==> config.mk <==
export PLATFORM = asap7
export DESIGN_NAME = uart_frame_rx
export DESIGN_NICKNAME = d
export VERILOG_FILES = /design/src/rtl/uart_frame_rx.sv
export SDC_FILE = /design/constraint.sdc
export NUM_CORES = 1
export LEC_CHECK = 0
export ABC_AREA = 1
export BUFFER_PORTS_ARGS = -buffer_cell BUFx3_ASAP7_75t_R
export CAP_MARGIN = 20
export CELL_PAD_IN_SITES_DETAIL_PLACEMENT = 1
export CELL_PAD_IN_SITES_GLOBAL_PLACEMENT = 2
export CORE_ASPECT_RATIO = 1.5
export CORE_MARGIN = 1
export CORE_UTILIZATION = 36
export CORNER = BC
export DETAILED_ROUTE_END_ITERATION = 16
export PLACE_DENSITY_LB_ADDON = 0.1
export SETUP_SLACK_MARGIN = 2.0
export SLEW_MARGIN = 25
export SYNTH_ARGS = -nofsm -noshare
export SYNTH_HDL_FRONTEND = slang
export SYNTH_SLANG_ARGS = --single-unit
==> constraint.sdc <==
# times in ps, capacitances in fF
create_clock -name clk -period 180 [get_ports clk]
set_input_delay 27 -clock clk [delete_from_list [all_inputs] [get_ports clk]]
set_output_delay 27 -clock clk [all_outputs]
set_load 3 [all_outputs]
==> src/rtl/uart_frame_rx.sv <==
// Parser for the 4-byte frame-counter packet (HEADER, count[15:8], count[7:0], TRAILER)
// arriving on the debug UART byte stream; presents the count on a valid/ack handshake.
module uart_frame_rx #(
    parameter logic [7:0] HEADER         = 8'hAA,
    parameter logic [7:0] TRAILER        = 8'h55,
    parameter int          TIMEOUT_CYCLES = 1024
) (
    input  logic        clk,
    input  logic        rst,
    input  logic [7:0]  rx_data,
    input  logic        rx_data_valid,
    output logic [15:0] frame_count,
    output logic        frame_count_valid,
    input  logic        frame_count_ack,
    output logic [7:0]  frame_err_count,
    output logic [7:0]  overrun_count
);

    localparam int TW = $clog2(TIMEOUT_CYCLES + 1);
    localparam logic [TW-1:0] TMO_LAST = TW'(TIMEOUT_CYCLES - 1);

    typedef enum logic [1:0] {HUNT, HI, LO, TRAIL} state_t;

    state_t        state, state_next;
    logic [TW-1:0] tmo_cnt;
    logic [7:0]    hi_byte, lo_byte;
    logic          take_hi, take_lo, complete, frame_err, timeout;

    // NOTE: every signal written here gets a default first, so no path leaves it unassigned (no latch).
    always_comb begin
        state_next = state;
        take_hi    = 1'b0;
        take_lo    = 1'b0;
        complete   = 1'b0;
        frame_err  = 1'b0;
        timeout    = 1'b0;
        case (state)
            HUNT:  if (rx_data_valid && rx_data == HEADER) state_next = HI;
            HI:    if (rx_data_valid) begin take_hi = 1'b1; state_next = LO; end
            LO:    if (rx_data_valid) begin take_lo = 1'b1; state_next = TRAIL; end
            TRAIL: if (rx_data_valid) begin
                if (rx_data == TRAILER) begin
                    complete   = 1'b1;
                    state_next = HUNT;
                end else begin
                    frame_err  = 1'b1;
                    state_next = (rx_data == HEADER) ? HI : HUNT;
                end
            end
            default: state_next = HUNT;
        endcase
        // A byte in the expiry cycle wins, so only idle cycles can time out.
        if (state != HUNT && !rx_data_valid && tmo_cnt == TMO_LAST) begin
            timeout    = 1'b1;
            frame_err  = 1'b1;
            state_next = HUNT;
        end
    end

    // NOTE: sequential state uses non-blocking assignments so all registers update from pre-edge values.
    always_ff @(posedge clk or negedge rst) begin
        if (!rst) begin
            state   <= HUNT;
            tmo_cnt <= '0;
            hi_byte <= '0;
            lo_byte <= '0;
        end else begin
            state <= state_next;
            if (state == HUNT || rx_data_valid || timeout) tmo_cnt <= '0;
            else                                           tmo_cnt <= tmo_cnt + TW'(1);
            if (take_hi) hi_byte <= rx_data;
            if (take_lo) lo_byte <= rx_data;
        end
    end

    always_ff @(posedge clk or negedge rst) begin
        if (!rst) begin
            frame_count       <= '0;
            frame_count_valid <= 1'b0;
            frame_err_count   <= '0;
            overrun_count     <= '0;
        end else begin
            if (complete && (!frame_count_valid || frame_count_ack)) begin
                frame_count       <= {hi_byte, lo_byte};
                frame_count_valid <= 1'b1;
            end else if (complete) begin
                if (overrun_count != 8'hFF) overrun_count <= overrun_count + 8'd1;
            end else if (frame_count_valid && frame_count_ack) begin
                frame_count_valid <= 1'b0;
            end
            if (frame_err && frame_err_count != 8'hFF) frame_err_count <= frame_err_count + 8'd1;
        end
    end

endmodule

======== Word-level counts from Yosys, hierarchy flattened ========
Cells that the tools add are included.
W data, S select, Z words.
storage, ports and cells
  register bits after elaboration ......... 62
  logic and storage cells ................. 65
cells by class
  add/subtract/negate cells ............... 3
  eq/ne operators ......................... 13
  mux-type cells .......................... 23
  bitwise operators ....................... 1
  reduce and logical (&&, ||, !) cells .... 17
operators with widths
  cell                     number
  $add A8 B1 Y8 const B    2
  $mux W1                  16
  $ne A8 B8 Y1 const B     2
  $ne A3 B3 Y1 const B     4
  $add A11 B1 Y11 const B  1
  $eq A11 B10 Y1 const B   1
  $mux W11                 1
  $mux W2                  5
  $eq A8 B7 Y1 const B     1
  $eq A8 B8 Y1 const B     1
  $pmux W2 S4              1
  $logic_and A1 B1 Y1      6
  $eq A2 B2 Y1 const B     2
  $reduce_and A4 Y1        1
  $reduce_bool A2 Y1       2
  $logic_or A1 B1 Y1       3
  $reduce_and A3 Y1        1
  $eq A2 B1 Y1 const B     1
  $logic_not A1 Y1         2
  $logic_not A2 Y1         1
  $ne A2 B1 Y1 const B     1
  $reduce_and A2 Y1        1
  $not A1 Y1               1

======== Longest topological paths before layout ========
Gate-level depths: netlist of run 1.
  word-level depth ........................ 7
  gate-level depth with buffers ........... 9

======== Worst setup path after synthesis of run 1 ========
OpenSTA, ideal clock, no wires.
  kind .................................... reg2reg
  start point ............................. register state[1]
  end point ............................... register frame_count[10]
  library setup time ...................... 14.7 ps
  arrival ................................. 164.7 ps
  path slack .............................. 0.6 ps
  cell stages (with the launch flop) ...... 9
  buffers on the path ..................... 1
  cells stage by stage .................... DFFASRHQNx1 > INVx2 > NAND3x2 > INVx3 > NAND2x2 > NOR2x2 > BUFx6f > NAND2x1 > OA21x2
between the ends
  word-level cells in the longest chain between the ends .. 3
ends and longest elaborated chain
  item                    RTL line  text
  from (decl)             24        state_t state, state_next;
  from (signal assigned)  68        state <= state_next;
  $eq A2 B2 Y1            37        case (state)
  $mux W1                 37
  $logic_and A1 B1 Y1     83        if (complete && (!frame_count_valid || frame_count_ack)) begin
  to (signal assigned)    84        frame_count <= {hi_byte, lo_byte};
  to (decl)               12        output logic [15:0] frame_count,
No other way between the ends.
A chain may end at the register's enable or synchronous reset.

======== Final worst setup path of run 1 ========
  start point ............................. register tmo_cnt[5]
  end point ............................... register frame_err_count[2]
between the ends
  word-level cells in the longest chain between the ends .. 4
ends and longest elaborated chain
  item                    RTL line  text
  from (decl)             25        logic [TW-1:0] tmo_cnt;
  from (signal assigned)  70        else tmo_cnt <= tmo_cnt + TW'(1);
  $eq A11 B10 Y1          53        if (state != HUNT && !rx_data_valid && tmo_cnt == TMO_LAST) begin
  $logic_and A1 B1 Y1     53
  $mux W1                 53
  $logic_and A1 B1 Y1     91        if (frame_err && frame_err_count != 8'hFF) frame_err_count <= frame_err_count + 8'd1;
  to (signal assigned)    91
  to (decl)               15        output logic [7:0] frame_err_count,
No other way between the ends.

==> results of run 1 <==
[layout make-up]
class / instances / area [um^2] / area share (%)
Multi-Input combinational cell: 210 / 23.4 / 34.8
Inverter: 58 / 2.65 / 3.95
Clock inverter: 3 / 0.248 / 0.369
Clock buffer: 13 / 1.85 / 2.76
Timing Repair Buffer: 105 / 9.72 / 14.5
Tap cell: 106 / 3.09 / 4.60
Sequential cell: 62 / 23.5 / 35.0
Tie cell: 62 / 2.71 / 4.04
[path summary, 6_finish.rpt]
path	to	slack [ps]	depth (start not counted)
max in group asynchronous	hi_byte[0]	118	5
min in group asynchronous	frame_count[9]	8	4
setup reg to reg	frame_err_count[2]	3	9
hold / removal	state[0]	7	4
setup / recovery	frame_err_count[2]	3	9
hold reg to reg	frame_count[15]	47	2
[cell usage in the layout (no fill, tap or decap), types with 6 or more instances in the layout]
cell          n
INVx1        53
BUFx3        84
NOR2x2        6
AND3x1       13
AO21x1       19
NAND2x2      10
DFFASRHQNx1  62
BUFx6f       11
OAI21x1      28
XOR2x2       10
BUFx2         9
TIEHIx1      62
NAND2x1      43
OA21x2       16
NAND3x1       9
NOR2x1       34
BUFx4         9
[state kept, by name (all words and copies together) (netlist names)]
name	count
overrun_count	8
state	2
frame_count_valid	1
tmo_cnt	11
frame_err_count	8
lo_byte	8
frame_count	16
hi_byte	8
[stage by stage]
stage                     cells  area (um^2)  hold WS [ps]
final                       619         67.2          7.40
after global routing        619         67.2          6.26
after CTS                   606         65.1          6.36
after detailed placement    581         62.3          33.9
after global placement      581         62.3          33.9
after floorplan             402         52.5          10.1
[what timing repair did]
action,CTS,global route
endpoints found under the setup margin,0,24
resized for setup,0,14
setup buffers,0,12
endpoints found under the hold margin,33,0
hold buffers,9,0
[kinds of logic (layout without fill, tap and decap cells)]
kind of cell    count (synthesis)  count (layout)  share of synthesized area (%)
compound gates                 69              69                           14.6
xor+xnor                       11              11                           3.54
buf+inv                        68             179                           7.14
flops                          62              62                           47.2
other cells                     1              62                         0.0878
simple gates                  130             130                           27.5
[worst register-to-register path: cells and delay by family, from the launching register on]
kind | cells | stage delay [ps]
AO/OA/AOI/OAI | 1 | 11
buffers and inverters | 2 | 36
flip-flops | 1 | 47
AND/OR/NAND/NOR | 6 | 70
[layer usage]
layer  vias up  track usage [%]  share of wire [%]
M7           -                0                  0
M6           0                0                  0
M5           0             2.18                3.1
M4          31             1.91                4.9
M3          95             14.2                 54
M2        1884             13.4                 38
M1        1326                -                  -
[power breakdown]
group / internal, mW / switching [mW] / total [mW] / leakage [nW]
Sequential: 0.509 / 0.0860 / 0.595 / 6.49
Clock: 0.277 / 0.203 / 0.480 / 1.78
Combinational: 0.270 / 0.305 / 0.575 / 29.7
Total: 1.06 / 0.595 / 1.65 / 38.0
==> impl_metrics.toml, run 1 <==
[status]
status = "complete, no violations"

[timing]
tns_ps = 0
worst_slack_ps = 3.41
timing.fmax_ghz = 5.66
period_minus_slack_ps = 177
hold_violations = 0
slew_headroom_pct = 76.1
drv_slew = 0
fin_crit_sh_pct = 98.1
finalSetupViolations = 0
rsz0062_at_grt = "true"
tightest_slew_ps = 76.3
fin_skew_ps = 2.96

[routing]
viasPerCell = 5.39
vias = 3336
drt-initial-drc-count = 48
drc = 0
detail_route.wl_per_cell_um = 1.58
wl_um = 979
wl_m2_um = 369
firstDrtPassIters = 3
ant_nets = 0
wl_m3_um = 530
m4_wirelength_um = 48

[critical_path]
crit_chain = "NOR2x1 > NAND2x1 > BUFx3 > NOR2x2 > NAND2x2 > OAI21x1 > BUFx6f > NAND3x1 > NAND2x1"
slowest_delay_ps = 47
crit_top_cell = "NAND2x1"
path_buf_inv = 2
crit_path_start_kind = "register"
r2r_start = "tmo_cnt[5]"
worstPathRequired_ps = 213
worstSetupPathType = "reg2reg"
crit_family = "simple AND/OR/NAND/NOR gates"
arrival_ps = 210
startpoint = "tmo_cnt[5]"
slowest_stage = "DFFASRHQNx1"
end_kind = "register"
cp_max_fo = 8

[global_route]
grt.overflow.total = 0
grt_pass1_vias = 3324
grt.total_usage_pct = 6.51
grt_pass1_wl_um = 1580
grt_max_degree = 24

[floorplanning]
fp.dieArea_um2 = 190
io_pins = 45
die_x_um = 11.6
die_h_um = 16.4
rows = 53
start_util_pct = 36.4
coreArea_um2 = 137

[clock_tree]
cts_tree = "built"
cts_buffers = 9
root_buffer = "BUFx4"
clk_pin_slew_ps = 16
htree_levels = 3
insertion_delay_ps = 46
clock-sinks = 62
cts_buffer_depth = 2

[min_path]
hold_class = "in2reg"
min_from = "rx_data_valid"

[layout]
nets = 520
areaGrowthSynthToFinish_pct = 34.8
post-route-util_pct = 49.1
drive_gt1_share_pct = 35.7
num_antenna_cells = 0
fillCellCount = 937

[pwr]
total_power_mw = 1.65
pwr_density_cell_nw_per_um2 = 24600
p_leak_nw = 38.0
ir_drop_mv = 6.09

[logic_synthesis]
synth_commonest_cells = "DFFASRHQNx1 (62), INVx1 (53), NAND2x1 (45)"
yosys_warnings = 1
avgSynthCellArea_um2 = 0.146
yosys_most_used_dff = "DFFASRHQNx1"
synth.cell_area_um2 = 49.8
syn_inst = 341
yosys.area.top_type = "DFFASRHQNx1"
async_flop_share_pct = 100
yosysMostFrequentCell = "DFFASRHQNx1"
synth_top_area_share_pct = 47.2
ys_seq_elements = 62
synthTopCellsByArea = "DFFASRHQNx1 (47%), NAND2x1 (7.9%), OAI21x1 (6.6%)"
synth_seq_area_share_pct = 47.2
synth.distinct_cells = 26

[placement]
preCtsSetupSlack_ps = 4.10
portBuffers = 44
dpl.hpwl_um = 731
gp_congestion = 0.525

[job]
drv_cap = 0
No activity file was read; power rests on OpenSTA's default activity.
==> run 2, diff against run 1 <==
--- a/config.mk
+++ b/config.mk
@@ -12,10 +12,10 @@
 export CELL_PAD_IN_SITES_GLOBAL_PLACEMENT = 2
 export CORE_ASPECT_RATIO = 1.5
 export CORE_MARGIN = 1
-export CORE_UTILIZATION = 36
+export CORE_UTILIZATION = 30
 export CORNER = BC
 export DETAILED_ROUTE_END_ITERATION = 16
-export PLACE_DENSITY_LB_ADDON = 0.1
+export PLACE_DENSITY = 0.67
 export SETUP_SLACK_MARGIN = 2.0
 export SLEW_MARGIN = 25
 export SYNTH_ARGS = -nofsm -noshare
==> run 2 against run 1 <==
Against the previous run:
- core utilization fell by 8.7 points
- sequential cell count did not move
- hold slack better by 1.2 ps
- register-to-register slack about the same
- total power fell by 4.3%
- first-iteration DRC count down 17%
- clock power decreased by 15%
- final cell count grew 0.65%
- global-route usage shrank 0.86 points
- setup slack gained 0.72 ps
- die area grew 17%
- largest power group unchanged
==> impl_metrics.toml, run 2 (same netlist as run 1, synthesis figures left out) <==
[status]
status = "complete, no violations"

[critical_path]
slowest_delay_ps = 49
cp.depth = 8
rr_worst_depth = 8
crit_path_start_kind = "register"
cp_max_fo = 12
crit_family = "simple AND/OR/NAND/NOR gates"
rrSetupSlack_ps = 4
worstSetupPathType = "reg2reg"
crit_chain = "INVx2 > NAND3x2 > INVx3 > NAND2x2 > NOR2x2 > BUFx3 > NAND2x1 > OA21x2"
path_buf_inv = 3
end_kind = "register"
slowest_stage = "DFFASRHQNx1"
reg2reg_to = "frame_count[7]"
worstPathRequired_ps = 212
arrival_ps = 208
r2r_start = "state[1]"

[layout]
drive_gt1_share_pct = 34.5
most-common-layout-cells = "BUFx3 (83), DFFASRHQNx1 (62), TIEHIx1 (62)"
reg_top3 = "frame_count (16), tmo_cnt (11)"
fillCellCount = 1043
largest_register_ffs = 16
fin_cells = 623
post-route-util_pct = 40.4
largest_register = "frame_count"
nets = 514
mostFrequentLayoutCell = "BUFx3"
fin_area_um2 = 66.3
num_antenna_cells = 0
areaGrowthSynthToFinish_pct = 33.1

[routing]
drt-initial-drc-count = 40
wl_um = 968
viasPerCell = 5.31
vias = 3308
detail_route.wl_per_cell_um = 1.55
ant_nets = 0
drc = 0
firstDrtPassIters = 3

[timing]
timing.fmax_ghz = 5.69
fin_crit_sh_pct = 97.7
slew_headroom_pct = 72.4
drv_slew = 0
whs_ps = 8.61
tightest_slew_ps = 88.3
finalSetupViolations = 0
period_minus_slack_ps = 176
hold_violations = 0
rsz0062_at_grt = "true"
fin_skew_ps = 3.01

[placement]
placed_area_um2 = 62.3
dpl.hpwl_um = 754
placedCellCount = 586
gp_congestion = 0.508
portBuffers = 44

[global_route]
grt_max_degree = 31
grt.total_usage_pct = 5.65
grt_pass1_wl_um = 1620
grt.overflow.total = 0
grt_pass1_vias = 3417

[job]
drv_cap = 0

[clock_tree]
cts_buffer_depth = 2
cts_buffers = 9
htree_levels = 3
clk_pin_slew_ps = 18
root_buffer = "BUFx4"
cts_tree = "built"
insertion_delay_ps = 46
clock-sinks = 62

[floorplanning]
fp.dieArea_um2 = 223
coreArea_um2 = 164
die_x_um = 12.5
start_util_pct = 30.4
rows = 58
die_h_um = 17.8
io_pins = 45

[pwr]
pwr_density_cell_nw_per_um2 = 23800
p_leak_nw = 36.8
ir_drop_mv = 6.82
total_power_mw = 1.58

[min_path]
hold_class = "in2reg"
hold_path_depth = 3
min_from = "rx_data[2]"
min_to = "hi_byte[2]"
[run 2: cell type report]
| type | instances | area (um^2) | area share [%] |
|---|---|---|---|
| Clock buffer | 12 | 1.40 | 2.11 |
| Clock inverter | 4 | 0.350 | 0.528 |
| Inverter | 58 | 2.65 | 4.00 |
| Multi-Input combinational cell | 210 | 23.0 | 34.7 |
| Sequential cell | 62 | 23.5 | 35.4 |
| Tap cell | 116 | 3.38 | 5.10 |
| Tie cell | 62 | 2.71 | 4.09 |
| Timing Repair Buffer | 99 | 9.27 | 14.0 |
[run 2: report_power, final]
group | leakage [nW] | switching (mW) | internal (mW) | total [mW]
combinational | 28.9 | 0.299 | 0.275 | 0.574
clock | 1.37 | 0.207 | 0.202 | 0.410
sequential | 6.49 | 0.0880 | 0.509 | 0.597
[run 2: per-stage QoR]
stage | TNS, ps | setup slack (ps)
final | 0 | 4.12
after global routing | -34.8 | -3.69
after CTS | 0 | 2.46
after detailed placement | 0 | 1.37
after global placement | 0 | 2.17
after floorplan | 0 | 0.600
[run 2: worst max-delay path by stage]
stage,start,to
5_1_grt,state[1],frame_count[7]
4_1_cts,frame_err_count[0],frame_err_count[6]
3_3_place_gp,tmo_cnt[5],tmo_cnt[9]
3_5_place_dp,tmo_cnt[5],tmo_cnt[9]
2_1_floorplan,state[1],frame_count[10]
6_report,state[1],frame_count[7]
[run 2: repair_timing]
action | 4_1_cts | 5_1_grt
gates resized for setup | 0 | 6
setup endpoints to repair | 9 | 37
hold buffers | 6 | 0
endpoints found under the hold margin | 39 | 0
setup buffers | 2 | 13
pin swaps | 3 | 12
[run 2: layer usage]
layer / vias up / routed length [um] / global-route usage, %
M1: 1318 / - / -
M2: 1874 / 349 / 11.2
M3: 90 / 536 / 12.5
M4: 26 / 57 / 1.85
M5: 0 / 25 / 1.80
M6: 0 / 0 / 0
M7: - / 0 / 0
[run 2: worst reg2reg max path: stages (launching register included)]
cell and delay (ps):
DFFASRHQNx1 49, INVx2 12, NAND3x2 15, INVx3 9, NAND2x2 13, NOR2x2 11, BUFx3 25, NAND2x1 12
OA21x2 17
==> run 3, diff against run 2 <==
--- a/config.mk
+++ b/config.mk
@@ -15,9 +15,9 @@
 export CORE_UTILIZATION = 30
 export CORNER = BC
 export DETAILED_ROUTE_END_ITERATION = 16
-export PLACE_DENSITY = 0.67
+export PLACE_DENSITY = 0.65
 export SETUP_SLACK_MARGIN = 2.0
-export SLEW_MARGIN = 25
+export SLEW_MARGIN = 40
 export SYNTH_ARGS = -nofsm -noshare
 export SYNTH_HDL_FRONTEND = slang
 export SYNTH_SLANG_ARGS = --single-unit
==> constraint.sdc (replaced) <==
# times in ps, capacitances in fF
create_clock -name clk -period 220 [get_ports clk]
set_input_delay 33 -clock clk [delete_from_list [all_inputs] [get_ports clk]]
set_output_delay 33 -clock clk [all_outputs]
set_load 3 [all_outputs]
==> run 3 against run 2 <==
Against the previous run:
- combinational power down 30%
- critical endpoint is now frame_count[8]
- sequential cell count unchanged
- global-route usage down 0.41 points
==> impl_metrics.toml, run 3 (same netlist as run 1, synthesis figures left out) <==
[clock_tree]
clock-sinks = 62
cts_hold_buf = 0
post-cts-setup-buffers = 0
clk_pin_slew_ps = 17
root_buffer = "BUFx4"
cts_tree = "built"
cts_buffers = 9
htree_levels = 3
ctsResizeCount = 0
insertion_delay_ps = 46
cts_buffer_depth = 2

[routing]
wl_m2_um = 321
drc = 0
firstDrtPassIters = 3
wl_m3_um = 486
drt-initial-drc-count = 36
ant_nets = 0
viasPerCell = 5.23
wl_um = 890
detail_route.wl_per_cell_um = 1.55
m4_wirelength_um = 58
vias = 3000

[job]
drv_cap = 0

[layout]
reg_top3 = "frame_count (16), tmo_cnt (11)"
nets = 465
multi_input_area_um2 = 22.7
seqCellArea_um2 = 23.5
fillCellCount = 982
largest_register = "frame_count"
largest_register_ffs = 16
areaGrowthSynthToFinish_pct = 23.3
drive_gt1_share_pct = 26.6
most-common-layout-cells = "DFFASRHQNx1 (62), TIEHIx1 (62), INVx1 (53)"
num_antenna_cells = 0
fin_cells = 574

[critical_path]
crit_path_start_kind = "register"
worstPathRequired_ps = 253
end_kind = "register"
worstSetupPathType = "reg2reg"
cp_max_fo = 32
arrival_ps = 235

[global_route]
grt_pass1_wl_um = 1490
grt_pass1_vias = 3112
grt.total_usage_pct = 5.24
grt.overflow.total = 0
grt_max_degree = 63

[floorplanning]
fp.dieArea_um2 = 223
start_util_pct = 30.4
coreArea_um2 = 164
io_pins = 45
die_x_um = 12.5
die_h_um = 17.8
rows = 58

[placement]
gp_congestion = 0.503
placedCellCount = 558
portBuffers = 44
dpl.hpwl_um = 674
preCtsSetupSlack_ps = 21.6

[timing]
hold_violations = 0
tightest_slew_ps = 153
timing.fmax_ghz = 4.94
drv_slew = 0
fin_crit_sh_pct = 92.0
rsz0062_at_grt = "false"
finalSetupViolations = 0
whs_ps = 2.40
slew_headroom_pct = 52.2
fin_skew_ps = 2.82
period_minus_slack_ps = 202
tns_ps = 0
worst_slack_ps = 17.6

[pwr]
pwr_density_cell_nw_per_um2 = 20600
p_leak_nw = 30.6
total_power_mw = 1.27
ir_drop_mv = 5.26

[status]
status = "complete, no violations"

[min_path]
hold_class = "in2reg"
## run 3: changes by cell type in the layout (fill, tap and decap cells not counted), moves of 2 or more
cell	change
BUFx6f	-8
BUFx12	+2
NAND2x1	+3
BUFx3	-34
BUFx2	-5
INVx3	-2
NAND2x2	-3
## run 3: report_power, final
group,leakage [nW],switching (mW),total [mW],internal (mW)
Clock,1.67,0.156,0.379,0.223
Combinational,22.4,0.226,0.401,0.174
Sequential,6.49,0.0720,0.489,0.417
## run 3: cell type report
| cell class | count | share of cell area, % |
|---|---|---|
| clock inverter | 1 | 0.142 |
| inverter | 58 | 4.30 |
| tie | 62 | 4.41 |
| sequential | 62 | 38.3 |
| tap | 116 | 5.51 |
| clock buffer | 15 | 3.16 |
| multi-input combinational | 210 | 37.0 |
| timing repair buffer | 50 | 7.22 |
## run 3: path summary, 6_finish.rpt
path / cells past startpoint / end / start / slack [ps]
setup reg to reg: 8 / frame_count[8] / state[1] / 18
hold / removal: 2 / lo_byte[5] / rx_data[5] / 2
hold reg to reg: 2 / frame_count[11] / hi_byte[3] / 46
max in group asynchronous: 1 / tmo_cnt[4] / rst / 178
setup / recovery: 8 / frame_count[8] / state[1] / 18
min in group asynchronous: 1 / frame_count[0] / rst / 5
## run 3: critical path, stage by stage, from the launching register on
cell and delay (ps):
DFFASRHQNx1 53, INVx2 18, NAND3x2 16, INVx3 12
NAND2x2 15, NOR2x2 8, BUFx6f 22, NAND2x1 15
OA21x2 17
## run 3: per-layer routing
layer,share of wire (%),GRT usage [%],vias to the layer above
M5,2.7,1.74,0
M6,0,0,0
M4,6.5,1.93,27
M1,-,-,1220
M2,36,10.4,1674
M3,55,11.4,79
M7,0,0,-
## run 3: stage by stage
stage / area (um^2) / util (%)
2_1_floorplan: 52.5 / -
3_3_place_gp: 59.4 / 36.2
3_5_place_dp: 59.4 / 36.2
4_1_cts: 61.4 / 37.4
5_1_grt: 61.4 / 37.4
6_report: 61.4 / 37.4
